**src/rtl/alu_seq_if.sv**
```systemverilog
// alu_seq_if: operand/opcode request and registered result bundle for alu_seq
interface alu_seq_if #(parameter int WIDTH = 4);
  logic [WIDTH-1:0] A;
  logic [WIDTH-1:0] B;
  logic             C1;
  logic [2:0]       O;
  logic             in_valid;
  logic             in_ready;
  logic [WIDTH-1:0] S;
  logic [WIDTH-1:0] H;
  logic             C2;
  logic             Z;
  logic             out_valid;
  modport master (output A, B, C1, O, in_valid, input in_ready, S, H, C2, Z, out_valid);
  modport slave  (input A, B, C1, O, in_valid, output in_ready, S, H, C2, Z, out_valid);
endinterface

```
**src/rtl/alu_seq.sv**
```systemverilog
// alu_seq: single-cycle ALU ops plus a WIDTH-cycle shift-add multiplier
module alu_seq #(
  parameter int WIDTH = 4,
  parameter int CNT_W = 3
) (
  input logic       clk,
  input logic       rst_n,
  alu_seq_if.slave  bus
);
  localparam int W2 = 2 * WIDTH;
  typedef enum logic {IDLE, MUL} state_t;
  state_t           state_q, state_d;
  logic [WIDTH-1:0] s_q, s_d, h_q, h_d;
  logic             c2_q, c2_d, z_q, z_d, ov_q, ov_d;
  logic [W2-1:0]    mcand_q, mcand_d, acc_q, acc_d, acc_step;
  logic [WIDTH-1:0] mplier_q, mplier_d;
  logic [CNT_W-1:0] cnt_q, cnt_d;
  logic [WIDTH-1:0] alu_s;
  logic             alu_c;
  logic [WIDTH:0]   add_r, sub_r;
  logic             accept;
  // Ready is withheld while in reset so nothing is accepted before release.
  assign bus.in_ready  = rst_n && state_q == IDLE;
  assign bus.S         = s_q;
  assign bus.H         = h_q;
  assign bus.C2        = c2_q;
  assign bus.Z         = z_q;
  assign bus.out_valid = ov_q;
  assign accept        = bus.in_valid && bus.in_ready;
  assign acc_step      = mplier_q[0] ? acc_q + mcand_q : acc_q;
  // Single-cycle result for opcodes 000-110; the borrow is the sign bit of the widened difference.
  always_comb begin
    add_r = {1'b0, bus.A} + {1'b0, bus.B} + {{WIDTH{1'b0}}, bus.C1};
    sub_r = {1'b0, bus.A} - {1'b0, bus.B} - {{WIDTH{1'b0}}, bus.C1};
    alu_s = '0;
    alu_c = 1'b0;
    case (bus.O)
      3'd0: {alu_c, alu_s} = add_r;
      3'd1: {alu_c, alu_s} = sub_r;
      3'd2: alu_s = bus.A & bus.B;
      3'd3: alu_s = bus.A | bus.B;
      3'd4: alu_s = bus.A ^ bus.B;
      3'd5: {alu_c, alu_s} = {bus.A, bus.C1};
      3'd6: {alu_s, alu_c} = {bus.C1, bus.A};
      default: ;
    endcase
  end
  // Next-state: accept in IDLE, or one shift-add step per cycle in MUL with the result on the last step.
  always_comb begin
    state_d  = state_q;
    s_d      = s_q;
    h_d      = h_q;
    c2_d     = c2_q;
    z_d      = z_q;
    ov_d     = 1'b0;
    mcand_d  = mcand_q;
    mplier_d = mplier_q;
    acc_d    = acc_q;
    cnt_d    = cnt_q;
    if (state_q == IDLE && accept && bus.O == 3'd7) begin
      mcand_d  = {{WIDTH{1'b0}}, bus.A};
      mplier_d = bus.B;
      acc_d    = '0;
      cnt_d    = '0;
      state_d  = MUL;
    end else if (state_q == IDLE && accept) begin
      s_d  = alu_s;
      h_d  = '0;
      c2_d = alu_c;
      z_d  = alu_s == '0;
      ov_d = 1'b1;
    end else if (state_q == MUL) begin
      acc_d    = acc_step;
      mcand_d  = mcand_q << 1;
      mplier_d = mplier_q >> 1;
      cnt_d    = cnt_q + 1'b1;
      if (cnt_q == CNT_W'(WIDTH - 1)) begin
        state_d = IDLE;
        s_d     = acc_step[WIDTH-1:0];
        h_d     = acc_step[W2-1:WIDTH];
        c2_d    = 1'b0;
        z_d     = acc_step == '0;
        ov_d    = 1'b1;
      end
    end
  end
  // All state, including the multiplier datapath, clears asynchronously so reset aborts a MUL.
  always_ff @(posedge clk or negedge rst_n) begin
    if (!rst_n) begin
      state_q  <= IDLE;
      s_q      <= '0;
      h_q      <= '0;
      c2_q     <= 1'b0;
      z_q      <= 1'b0;
      ov_q     <= 1'b0;
      mcand_q  <= '0;
      mplier_q <= '0;
      acc_q    <= '0;
      cnt_q    <= '0;
    end else begin
      state_q  <= state_d;
      s_q      <= s_d;
      h_q      <= h_d;
      c2_q     <= c2_d;
      z_q      <= z_d;
      ov_q     <= ov_d;
      mcand_q  <= mcand_d;
      mplier_q <= mplier_d;
      acc_q    <= acc_d;
      cnt_q    <= cnt_d;
    end
  end
endmodule

```
**src/flat_wrapper.sv**
```systemverilog
// flat-port wrapper written by rule: the top's interface ports become plain ports
module alu_seq_flat 
#(
  parameter int WIDTH = 4,
  parameter int CNT_W = 3
)
  (clk, rst_n, bus_A, bus_B, bus_C1, bus_O, bus_in_valid, bus_in_ready, bus_S, bus_H, bus_C2, bus_Z, bus_out_valid);
  alu_seq_if #(.WIDTH(WIDTH)) bus_i ();
  input logic clk;
  input logic rst_n;
  input wire logic [$bits(bus_i.A)-1:0] bus_A;
  input wire logic [$bits(bus_i.B)-1:0] bus_B;
  input wire logic [$bits(bus_i.C1)-1:0] bus_C1;
  input wire logic [$bits(bus_i.O)-1:0] bus_O;
  input wire logic [$bits(bus_i.in_valid)-1:0] bus_in_valid;
  output wire logic [$bits(bus_i.in_ready)-1:0] bus_in_ready;
  output wire logic [$bits(bus_i.S)-1:0] bus_S;
  output wire logic [$bits(bus_i.H)-1:0] bus_H;
  output wire logic [$bits(bus_i.C2)-1:0] bus_C2;
  output wire logic [$bits(bus_i.Z)-1:0] bus_Z;
  output wire logic [$bits(bus_i.out_valid)-1:0] bus_out_valid;
  assign bus_i.A = bus_A;
  assign bus_i.B = bus_B;
  assign bus_i.C1 = bus_C1;
  assign bus_i.O = bus_O;
  assign bus_i.in_valid = bus_in_valid;
  assign bus_in_ready = bus_i.in_ready;
  assign bus_S = bus_i.S;
  assign bus_H = bus_i.H;
  assign bus_C2 = bus_i.C2;
  assign bus_Z = bus_i.Z;
  assign bus_out_valid = bus_i.out_valid;
  alu_seq #(.WIDTH(WIDTH), .CNT_W(CNT_W)) u_core (.clk(clk), .rst_n(rst_n), .bus(bus_i));
endmodule
```
**config.mk**
```make
export PLATFORM = ihp-sg13g2
export DESIGN_NAME = alu_seq_flat
export DESIGN_NICKNAME = d
export VERILOG_FILES = /design/src/rtl/alu_seq_if.sv /design/src/rtl/alu_seq.sv /design/src/flat_wrapper.sv
export SDC_FILE = /design/constraint.sdc
export NUM_CORES = 1
export LEC_CHECK = 0
export BUFFER_PORTS_ARGS = -buffer_cell sg13g2_buf_2
export CORE_ASPECT_RATIO = 2
export CORE_MARGIN = 25
export CORE_UTILIZATION = 55
export DETAILED_ROUTE_END_ITERATION = 10
export GPL_ROUTABILITY_DRIVEN = 1
export HOLD_SLACK_MARGIN = 0.12
export PLACE_DENSITY_LB_ADDON = 0.12
export SKIP_CTS_REPAIR_TIMING = 1
export SYNTH_ARGS = -nofsm -noshare
export SYNTH_HDL_FRONTEND = slang
export SYNTH_SLANG_ARGS = --single-unit
```
**constraint.sdc**
```tcl
create_clock -name clk -period 3.2 [get_ports clk]
set_clock_uncertainty 0.1 [all_clocks]
set_input_delay 0.64 -clock clk [delete_from_list [all_inputs] [get_ports clk]]
set_output_delay 0.64 -clock clk [all_outputs]
set_load 0.01 [all_outputs]
```
== After elaboration in Yosys (flattened, before gate mapping) ==
Index checks and enable logic that the tools add are counted.
Storage, ports and cells
  bits in registers: 35
  output and inout port bits: 12
  input port bits: 15
  logic and storage cells: 77
Operators by class
  reductions and logical operators: 12
  eq/ne operators: 9
  add/sub/neg operators: 6
  bitwise logic cells: 5
  mux-type cells: 35
Operators with widths (count)
  8-bit two-way mux: 7
  4-bit two-way mux: 9
  4-bit one-hot mux with 7 select lines: 1
  1-bit two-way mux: 14
  3-bit equality test, second input constant: 4
  3-bit by 2-bit equality test with 1-bit output, second input constant: 3
  3-bit two-way mux: 3
  8-bit adder: 1
  8-bit zero test: 1
  2-bit nonzero test: 3
  4-bit by 4-bit adder with 5-bit output: 1
  5-bit by 1-bit adder with 5-bit output: 1
  4-bit by 4-bit subtractor with 5-bit output: 1
  5-bit by 1-bit subtractor with 5-bit output: 1
  4-bit AND: 1
  1-bit logical AND: 4
  4-bit zero test: 1
  4-bit bitwise OR: 1
  1-bit one-hot mux with 4 select lines: 1
  4-bit bitwise XOR: 1
  3-bit by 1-bit adder with 3-bit output, second input constant: 1
  3-bit by 1-bit equality test with 1-bit output, second input constant: 1
  3-bit zero test: 1
  3-bit AND reduction: 1
  other kinds (3): 4

== Depth between registers and ports, before layout ==
Gate-level depths: netlist (run 1).
  depth in word-level cells: 7
  depth in mapped cells: 10
  depth with buffers taken out: 9

== Worst setup path after synthesis (run 1) ==
Ideal clock, no wire load.
  path type: input to register
  from: in bus_C1
  to: reg u_core.z_q (netlist: u_core.bus.Z)
  path slack: 1256 ps
  data required time: 2971 ps
  stages on the path: 10
  path buffers: 1
  data arrival time: 1715 ps
  setup time: 129 ps
  cell sequence: buf_8 nand2b_1 a221oi_1 o21ai_1 a221oi_1 or4_1 nand3_1 nor4_2 a21oi_1 o21ai_1
On the way
  word-level cells in the longest chain between the ends: 4
  elaborated cells between the ends (all ways): 5
  those cells by class: add/sub (2); mux (2); reduce/logical (1)
Ends and longest elaborated chain
  start, declared: RTL line flat_wrapper.sv:13  | input wire logic [$bits(bus_i.C1)-1:0] bus_C1;
  5-bit by 1-bit subtractor with 5-bit output or 5-bit by 1-bit adder with 5-bit output (tied branches): RTL line alu_seq.sv:34, alu_seq.sv:33
  4-bit one-hot mux with 7 select lines (*): RTL line alu_seq.sv:37  | case (bus.O)
  4-bit zero test (*): RTL line alu_seq.sv:70  | z_d = alu_s == '0;
  1-bit two-way mux (*): RTL line alu_seq.sv:66  | end else if (state_q == IDLE && accept) begin
  end signal, assigned: RTL line alu_seq.sv:105  | z_q <= z_d;
  end, declared: RTL line alu_seq.sv:14  | logic c2_q, c2_d, z_q, z_d, ov_q, ov_d;
Mark *: on every way between the ends. The rest lies on a longest branch, timed or not.
A chain may end at the register's enable or synchronous reset.

== Worst setup path after layout (run 1) ==
  from: in bus_A[1]
  to: reg u_core.z_q (netlist: u_core.bus.Z)
On the way
  word-level cells in the longest chain between the ends: 5
  elaborated cells between the ends (all ways): 10
  those cells by class: add/sub (4); mux (2); bitwise (3); reduce/logical (1)
Ends and longest elaborated chain
  start, declared: RTL line flat_wrapper.sv:11  | input wire logic [$bits(bus_i.A)-1:0] bus_A;
  4-bit by 4-bit subtractor with 5-bit output or 4-bit by 4-bit adder with 5-bit output (tied branches): RTL line alu_seq.sv:34, alu_seq.sv:33
  5-bit by 1-bit subtractor with 5-bit output or 5-bit by 1-bit adder with 5-bit output (tied branches): RTL line alu_seq.sv:34, alu_seq.sv:33
  4-bit one-hot mux with 7 select lines (*): RTL line alu_seq.sv:37
  4-bit zero test (*): RTL line alu_seq.sv:70
  1-bit two-way mux (*): RTL line alu_seq.sv:66
Marked as above.

==> results of run 1 <==
-- worst max-delay path, delay by kind of cell --
| kind | cells | cell delay (ps) |
|---|---|---|
| AOI/OAI and AO/OA | 4 | 620 |
| buffers and inverters | 2 | 180 |
| and+or+nand+nor | 4 | 530 |
-- worst paths after layout --
path | endpoint | slack, ps
min in group asynchronous | u_core.acc_q[1] | 540
max in group asynchronous | u_core.acc_q[6] | 1940
worst max-delay path | u_core.bus.Z | 1230
worst min-delay path | u_core.bus.H[1] | 190
worst min register to register | u_core.bus.H[1] | 190
worst max register to register | u_core.bus.Z | 1400
-- layout make-up --
type,count,area share
clock buffer,9,0.02708
clock inverter,5,0.005641
inverter,16,0.01805
multi-input combinational,250,0.5028
sequential,35,0.3554
timing repair buffer,54,0.09101
-- flip-flops by register name, indices dropped and copies added, names as in the netlist, 3 cells and up --
name,flops
u_core.acc_q,8
u_core.bus.H,4
u_core.bus.S,4
u_core.cnt_q,3
u_core.mcand_q,8
u_core.mplier_q,4
-- cell usage in the layout, fill, tap and decap left out, types with 11 or more instances in the layout --
master / netlist / layout
buf_2: 3 / 26
o21ai_1: 47 / 47
a22oi_1: 12 / 12
nor3_1: 11 / 11
nor2_1: 23 / 23
dfrbpq_1: 35 / 35
inv_1: 16 / 21
xnor2_1: 12 / 12
nand2_1: 49 / 49
a21oi_1: 19 / 19
buf_1: 12 / 28
-- stage by stage --
step / std cells / area, sq um / util / hold slack [ps]
floorplan: 320 / 4427 / - / 167.0
global route: 369 / 4824 / 0.6151 / 206.1
detailed placement: 355 / 4667 / 0.5950 / 176.3
finish: 369 / 4824 / 0.6151 / 189.0
CTS: 369 / 4824 / 0.6151 / 191.7
global placement: 355 / 4667 / 0.5950 / 170.5
-- power by group through the flow --
stage                     clock network [mW]  registers, mW  logic [mW]
after detailed placement                   0          0.872       0.423
after CTS                              0.219          0.864       0.426
final                                  0.214          0.863       0.425
after floorplan                            0          0.852       0.312
after global placement                     0          0.869       0.421
after global routing                   0.240          0.876       0.473
-- per-layer routing --
layer | part of all wire | wire length (um) | up-vias | global-route usage
Metal4 | 0.066 | 618 | 0 | 0.004258
Metal1 | - | - | 1245 | -
Metal3 | 0.33 | 3082 | 72 | 0.07631
Metal2 | 0.61 | 5696 | 1113 | 0.2070
Metal5 | 0 | 0 | - | 0
-- kinds of logic (layout without fill, tap and decap cells) --
group           Yosys count  after routing  share of synthesized area
xor+xnor                 18             18                    0.05902
simple gates            132            132                     0.2537
buf+inv                  35             84                    0.06476
flops                    35             35                     0.3873
compound gates           97             97                     0.2229
mux                       3              3                    0.01230
==> flow_summary.json, run 1 <==
{
  "run_status": "complete, no violations",
  "rr_startpoint": "u_core.mcand_q[0]",
  "min_path_cells": 2,
  "viasPerCell": 6.585,
  "grt_overflow": 0,
  "syn_to_final_growth_pct": 8.975,
  "maxSlewHeadroom": 0.8761,
  "seqCellArea_sq_um": 1715,
  "max_freq_mhz": 506.9,
  "grt_pass1_vias": 2199,
  "cts_tree": "done",
  "cpMostUsedCell": "a221oi_1",
  "synth_area_leader_cell": "dfrbpq_1",
  "grt_max_degree": 9,
  "port_buffers": 26,
  "syn_inst": 320,
  "h-tree-depth": 3,
  "die_h_um": 176.9,
  "ys_types": 30,
  "dp_worst_setup_slack_ps": 1031,
  "yosysTopAreaCellShare": 0.3873,
  "nFillCells": 476,
  "tightestPinTransition_ps": 310.6,
  "worstPathCellList": "buf_2 -> inv_1 -> a221oi_1 -> nor2_1 -> a221oi_1 -> or4_1 -> nand3_1 -> nor4_2 -> a21oi_1 -> o21ai_1",
  "drv_fanout": 0,
  "dieArea_sq_um": 20070,
  "hpwl_um": 7549,
  "hold_path.startpoint": "u_core.bus.H[1]",
  "startpoint": "bus_A[1]",
  "fin_nets": 381,
  "cts.path.max_buffers": 2,
  "pwr-share-clk": 0.143,
  "worstSetupEndpointType": "flop",
  "power_frac_comb": 0.283,
  "clkTransAtPathRegs_ps": 40,
  "synthFlopType": "dfrbpq_1",
  "cts_inserted_buffers": 9,
  "netSwitchingFraction": 0.2878,
  "synth_nets": 335,
  "die_w_um": 113.4,
  "grt_pass1_wl_um": 14460,
  "synth_area_leaders": "dfrbpq_1 39%, o21ai_1 9.6%, nand2_1 8.0%",
  "fp-row-count": 33,
  "cts_sinks": 35,
  "final_hold_viol_count": 0,
  "antenna_cells": 0,
  "avgSynthCellArea_sq_um": 13.83,
  "num_io_pins": 27,
  "synth-seq-area-share": 0.3873,
  "syn_area_sq_um": 4427,
  "fin_tns_setup_ps": 0,
  "routed_wl_um": 9397,
  "p_per_area_nw_per_um2": 311.4,
  "clock_latency_ps": 230,
  "seqPwrFrac": 0.575,
  "dr_total_vias": 2430,
  "ctsRootBufferMaster": "buf_4",
  "start_kind": "primary input",
  "ant_nets": 0,
  "p_leak_nw": 198.4,
  "drt_iter0_markers": 173,
  "drv_cap": 0,
  "slew_violations": 0,
  "switchingPower_mw": 0.4323,
  "synth.most_common_cell": "nand2_1",
  "fin_total_pwr_mw": 1.502,
  "required_ps": 3190,
  "multiInputGateArea_sq_um": 2426,
  "setup_ws_ps": 1227,
  "hp-class": "flop to flop",
  "period_share": 0.6165,
  "synth_warnings": 1,
  "synth.top_cells.by_count": "49 x nand2_1, 47 x o21ai_1, 35 x dfrbpq_1, 23 x nor2_1, 19 x a21oi_1",
  "vdd_ir_drop_max_v": 0.004449,
  "grt_util_all_layers": 0.06807,
  "fp.coreArea_sq_um": 7844,
  "start_util": 0.5644,
  "power.internal_mw": 1.070,
  "crit_fanout": 7,
  "nWellTaps": 0,
  "worst-setup-path-type": "primary input to flop",
  "drcViolationCount": 0,
  "post-route-min-period_ps": 1973,
  "drive_gt1_frac": 0.1030,
  "ys_ff_latch": 35,
  "rsz0062_at_grt": "no",
  "routabilityCongestion": 0.5124,
  "drt_pass1_iterations": 4,
  "critical-path-max-stage-delay_ps": 320,
  "rr_worst_depth": 9,
  "antenna_found_initial": 0,
  "cpMaxStageDelayCell": "a221oi_1",
  "final-setup-viol-count": 0,
  "critPathArrivalTime_ps": 1970,
  "wire_per_inst_um": 25.47
}
(Power assumes the default switching activity.)
==> run 2, diff against run 1 <==
Clock period 3.2 ns to 2.05 ns, I/O delays scaled along.
==> flow_summary.json, run 2 (synthesized netlist as in run 1, its figures left out) <==
{
  "start_kind": "flop",
  "fp.coreArea_sq_um": 7844,
  "grt_util_all_layers": 0.07062,
  "drcViolationCount": 0,
  "drt_pass1_iterations": 4,
  "num_io_pins": 27,
  "rsz0062_at_grt": "no",
  "grt_pass1_wl_um": 15160,
  "cp_top_family": "compound AO/OA/AOI/OAI gates",
  "crit_fanout": 7,
  "worst-setup-path-type": "flop to flop",
  "cts_inserted_buffers": 9,
  "run_status": "complete, no violations",
  "routabilityCongestion": 0.5328,
  "rr_worst_depth": 9,
  "port_buffers": 26,
  "fin_tns_setup_ps": 0,
  "dr_total_vias": 2509,
  "hold_end": "u_core.bus.S[2]",
  "drv_fanout": 0,
  "grt_overflow": 0,
  "metal2_length_um": 5454,
  "cts.path.max_buffers": 2,
  "viasPerCell": 6.763,
  "period_share": 0.9105,
  "wl_metal4_um": 903,
  "seqPwrFrac": 0.572,
  "r2r_slack_ps": 180,
  "min_path_cells": 2,
  "drv_cap": 0,
  "pwr-share-clk": 0.142,
  "fp-row-count": 33,
  "final_cell_mix": "49 x nand2_1, 47 x o21ai_1, 35 x dfrbpq_1, 30 x buf_1, 26 x buf_2",
  "rr_startpoint": "u_core.mcand_q[0]",
  "h-tree-depth": 3,
  "antenna_found_initial": 0,
  "drt_iter0_markers": 220,
  "max_freq_mhz": 535.8,
  "grt_max_degree": 9,
  "syn_to_final_growth_pct": 9.303,
  "vdd_ir_drop_max_v": 0.006837,
  "cts_sinks": 35,
  "antenna_cells": 0,
  "final_hold_viol_count": 0,
  "cpMaxStageDelayCell": "dfrbpq_1",
  "p_leak_nw": 201.8,
  "top_regs": "u_core.acc_q (8), u_core.mcand_q (8)",
  "die_w_um": 113.4,
  "cpMostUsedCell": "a221oi_1",
  "hpwl_um": 7800,
  "final_util": 0.6169,
  "critical-path-max-stage-delay_ps": 260,
  "wire_per_inst_um": 25.95,
  "fin_nets": 383,
  "routed_wl_um": 9627,
  "switchingPower_mw": 0.6839,
  "clock_latency_ps": 220,
  "dr_wl_metal3_um": 3268,
  "path_buf_inv": 0,
  "ctsRootBufferMaster": "buf_4",
  "cts_tree": "done",
  "drive_gt1_frac": 0.1024,
  "netSwitchingFraction": 0.2905,
  "slew_violations": 0,
  "nWellTaps": 0,
  "required_ps": 2060,
  "critPathArrivalTime_ps": 1870,
  "clkTransAtPathRegs_ps": 40,
  "power.internal_mw": 1.670,
  "power_frac_comb": 0.286,
  "tightestPinTransition_ps": 316.8,
  "post-route-min-period_ps": 1866,
  "p_per_area_nw_per_um2": 486.6,
  "timing.rr.end": "u_core.bus.H[3]",
  "final-setup-viol-count": 0,
  "grt_pass1_vias": 2293,
  "final_common_cell": "nand2_1",
  "hp-class": "flop to flop",
  "ant_nets": 0,
  "start_util": 0.5644,
  "worstSetupEndpointType": "flop",
  "maxSlewHeadroom": 0.8736,
  "hold_path.startpoint": "u_core.bus.S[2]",
  "worstPathCellList": "nand3_1 -> a221oi_1 -> a221oi_1 -> o21ai_1 -> and3_1 -> nor3_1 -> nand3b_1 -> xnor2_1 -> a21o_1",
  "die_h_um": 176.9,
  "dieArea_sq_um": 20070
}
## run 2: final cells by class
cell class              count  area, sq um
clock inverters             5        27.22
clock buffers               9        130.6
repair buffers             56        453.6
flip-flops and latches     35         1715
inverters                  16        87.09
multi-input cells         250         2426
fillers                   460         3005
## run 2: layer usage
metal | up-vias | share of wire | GRT usage
Metal4 | 0 | 0.094 | 0.006624
Metal5 | - | 0 | 0
Metal3 | 126 | 0.34 | 0.08203
Metal1 | 1243 | - | -
Metal2 | 1140 | 0.57 | 0.2089
## run 2: worst max path at each step
stage	from	cells after the start	slack (ps)	end
after CTS	u_core.mcand_q[0]	9	180	u_core.acc_q[7]
after detailed placement	bus_C1	11	90	u_core.bus.Z
final	u_core.mcand_q[0]	9	180	u_core.bus.H[3]
after global routing	u_core.mcand_q[0]	9	10	u_core.bus.H[3]
after global placement	bus_A[1]	10	190	u_core.bus.Z
after floorplan	bus_C1	10	340	u_core.bus.Z
## run 2: metrics by stage
stage	hold WS [ps]	area [sq um]	total power [mW]	setup WS, ps	instances
global placement	171.0	4681	2.019	188.5	357
floorplan	167.0	4427	1.818	335.9	320
detailed placement	175.1	4681	2.033	88.01	357
global route	202.0	4839	2.498	13.85	371
CTS	186.0	4839	2.370	183.8	371
finish	182.1	4839	2.354	183.6	371
## run 2: power by group through the flow
stage	Combinational, mW	Sequential (mW)	Clock, mW
after global routing	0.758	1.37	0.370
final	0.673	1.35	0.335
after CTS	0.679	1.35	0.343
after floorplan	0.488	1.33	0
after global placement	0.663	1.36	0
after detailed placement	0.673	1.36	0
## run 2: worst reg2reg max path, stage by stage, from the launching register on
cell      delay, ps
dfrbpq_1        260
nand3_1         140
a221oi_1        240
a221oi_1        140
o21ai_1         200
and3_1          180
nor3_1           40
nand3b_1        130
xnor2_1         170
a21o_1          140
==> run 3, diff against run 2 <==
Settings changed: CTS_CLUSTER_SIZE set to 7, MAX_ROUTING_LAYER set to Metal4.
==> flow_summary.json, run 3 (synthesized netlist as in run 1, its figures left out) <==
{
  "run_status": "complete, no violations",
  "top_regs": "u_core.acc_q (8), u_core.mcand_q (8)",
  "grt_pass1_wl_um": 15240,
  "drcViolationCount": 0,
  "worstSetupEndpointType": "flop",
  "viasPerCell": 6.652,
  "vdd_ir_drop_max_v": 0.006803,
  "cts_tree": "done",
  "dieArea_sq_um": 20070,
  "grt_overflow": 0,
  "num_io_pins": 27,
  "p_leak_nw": 201.8,
  "p_per_area_nw_per_um2": 486.1,
  "crit_fanout": 7,
  "drv_cap": 0,
  "worst-setup-path-type": "flop to flop",
  "port_buffers": 26,
  "critPathArrivalTime_ps": 1850,
  "final_hold_viol_count": 0,
  "antenna_cells": 0,
  "cts_sinks": 35,
  "final_cell_mix": "49 x nand2_1, 47 x o21ai_1, 35 x dfrbpq_1, 30 x buf_1, 26 x buf_2",
  "drt_pass1_iterations": 4,
  "routed_wl_um": 9588,
  "startpoint": "u_core.mcand_q[0]",
  "fin_tns_setup_ps": 0,
  "final_common_cell": "nand2_1",
  "post-route-min-period_ps": 1846,
  "setup_ws_ps": 204.1,
  "start_util": 0.5644,
  "drive_gt1_frac": 0.1024,
  "ant_nets": 0,
  "die_w_um": 113.4,
  "cts_inserted_buffers": 9,
  "rr_startpoint": "u_core.mcand_q[0]",
  "hp-class": "flop to flop",
  "rr_worst_depth": 9,
  "dr_total_vias": 2468,
  "fin_nets": 383,
  "drt_iter0_markers": 236,
  "start_kind": "flop",
  "antenna_found_initial": 0,
  "max_freq_mhz": 541.7,
  "grt_max_degree": 9,
  "r2r_slack_ps": 200,
  "period_share": 0.9004,
  "h-tree-depth": 3,
  "timing.rr.end": "u_core.bus.H[3]",
  "required_ps": 2060,
  "clkTransAtPathRegs_ps": 40,
  "dp_worst_setup_slack_ps": 88.01,
  "rsz0062_at_grt": "no",
  "wire_per_inst_um": 25.84,
  "grt_pass1_vias": 2290,
  "final-setup-viol-count": 0,
  "hpwl_um": 7800,
  "ctsRootBufferMaster": "buf_4",
  "tightestPinTransition_ps": 314.6,
  "grt_util_all_layers": 0.09770,
  "syn_to_final_growth_pct": 9.303,
  "cts.path.max_buffers": 2,
  "fp-row-count": 33,
  "slew_violations": 0,
  "crit_path_end": "u_core.bus.H[3]",
  "die_h_um": 176.9,
  "nWellTaps": 0,
  "routabilityCongestion": 0.6604,
  "maxSlewHeadroom": 0.8745,
  "clock_latency_ps": 230,
  "drv_fanout": 0,
  "fp.coreArea_sq_um": 7844
}
run 3: how the worst min path moves through the flow:
stage / start / cells after the start / to
after global placement: u_core.bus.H[1] / 2 / u_core.bus.H[1]
after floorplan: u_core.mplier_q[1] / 2 / u_core.mplier_q[1]
after global routing: u_core.bus.S[2] / 2 / u_core.bus.S[2]
final: u_core.bus.S[2] / 2 / u_core.bus.S[2]
after detailed placement: u_core.bus.S[2] / 2 / u_core.bus.S[2]
after CTS: u_core.bus.S[2] / 2 / u_core.bus.S[2]
run 3: where the power goes:
group | internal (mW) | total (mW) | switching (mW)
Sequential | 1.23 | 1.34 | 0.116
Combinational | 0.273 | 0.673 | 0.400
Clock | 0.168 | 0.335 | 0.167
run 3: area by class of cell:
cell class,count,area [sq um]
multi-input cells,250,2426
fillers,460,3005
clock buffers,9,130.6
repair buffers,56,453.6
flip-flops and latches,35,1715
clock inverters,5,27.22
inverters,16,87.09
run 3: through the flow:
stage | power, mW | std cells | hold WS [ps] | instance area (sq um) | utilization
global route | 2.498 | 371 | 202.0 | 4839 | 0.6169
CTS | 2.370 | 371 | 186.0 | 4839 | 0.6169
detailed placement | 2.033 | 357 | 175.1 | 4681 | 0.5968
global placement | 2.019 | 357 | 171.0 | 4681 | 0.5968
finish | 2.352 | 371 | 182.1 | 4839 | 0.6169
floorplan | 1.818 | 320 | 167.0 | 4427 | -
run 3: worst max-delay path, stage by stage (launching register included):
cell	delay (ps)
dfrbpq_1	260
nand3_1	140
a221oi_1	240
a221oi_1	140
o21ai_1	200
and3_1	180
nor3_1	40
nand3b_1	130
xnor2_1	160
a21o_1	140
run 3: metal layers:
layer | vias up | global-route usage | wire, um
Metal1 | 1240 | - | -
Metal5 | - | - | 0
Metal3 | 124 | 0.08221 | 3194
Metal4 | 0 | 0.006624 | 910
Metal2 | 1104 | 0.2087 | 5483
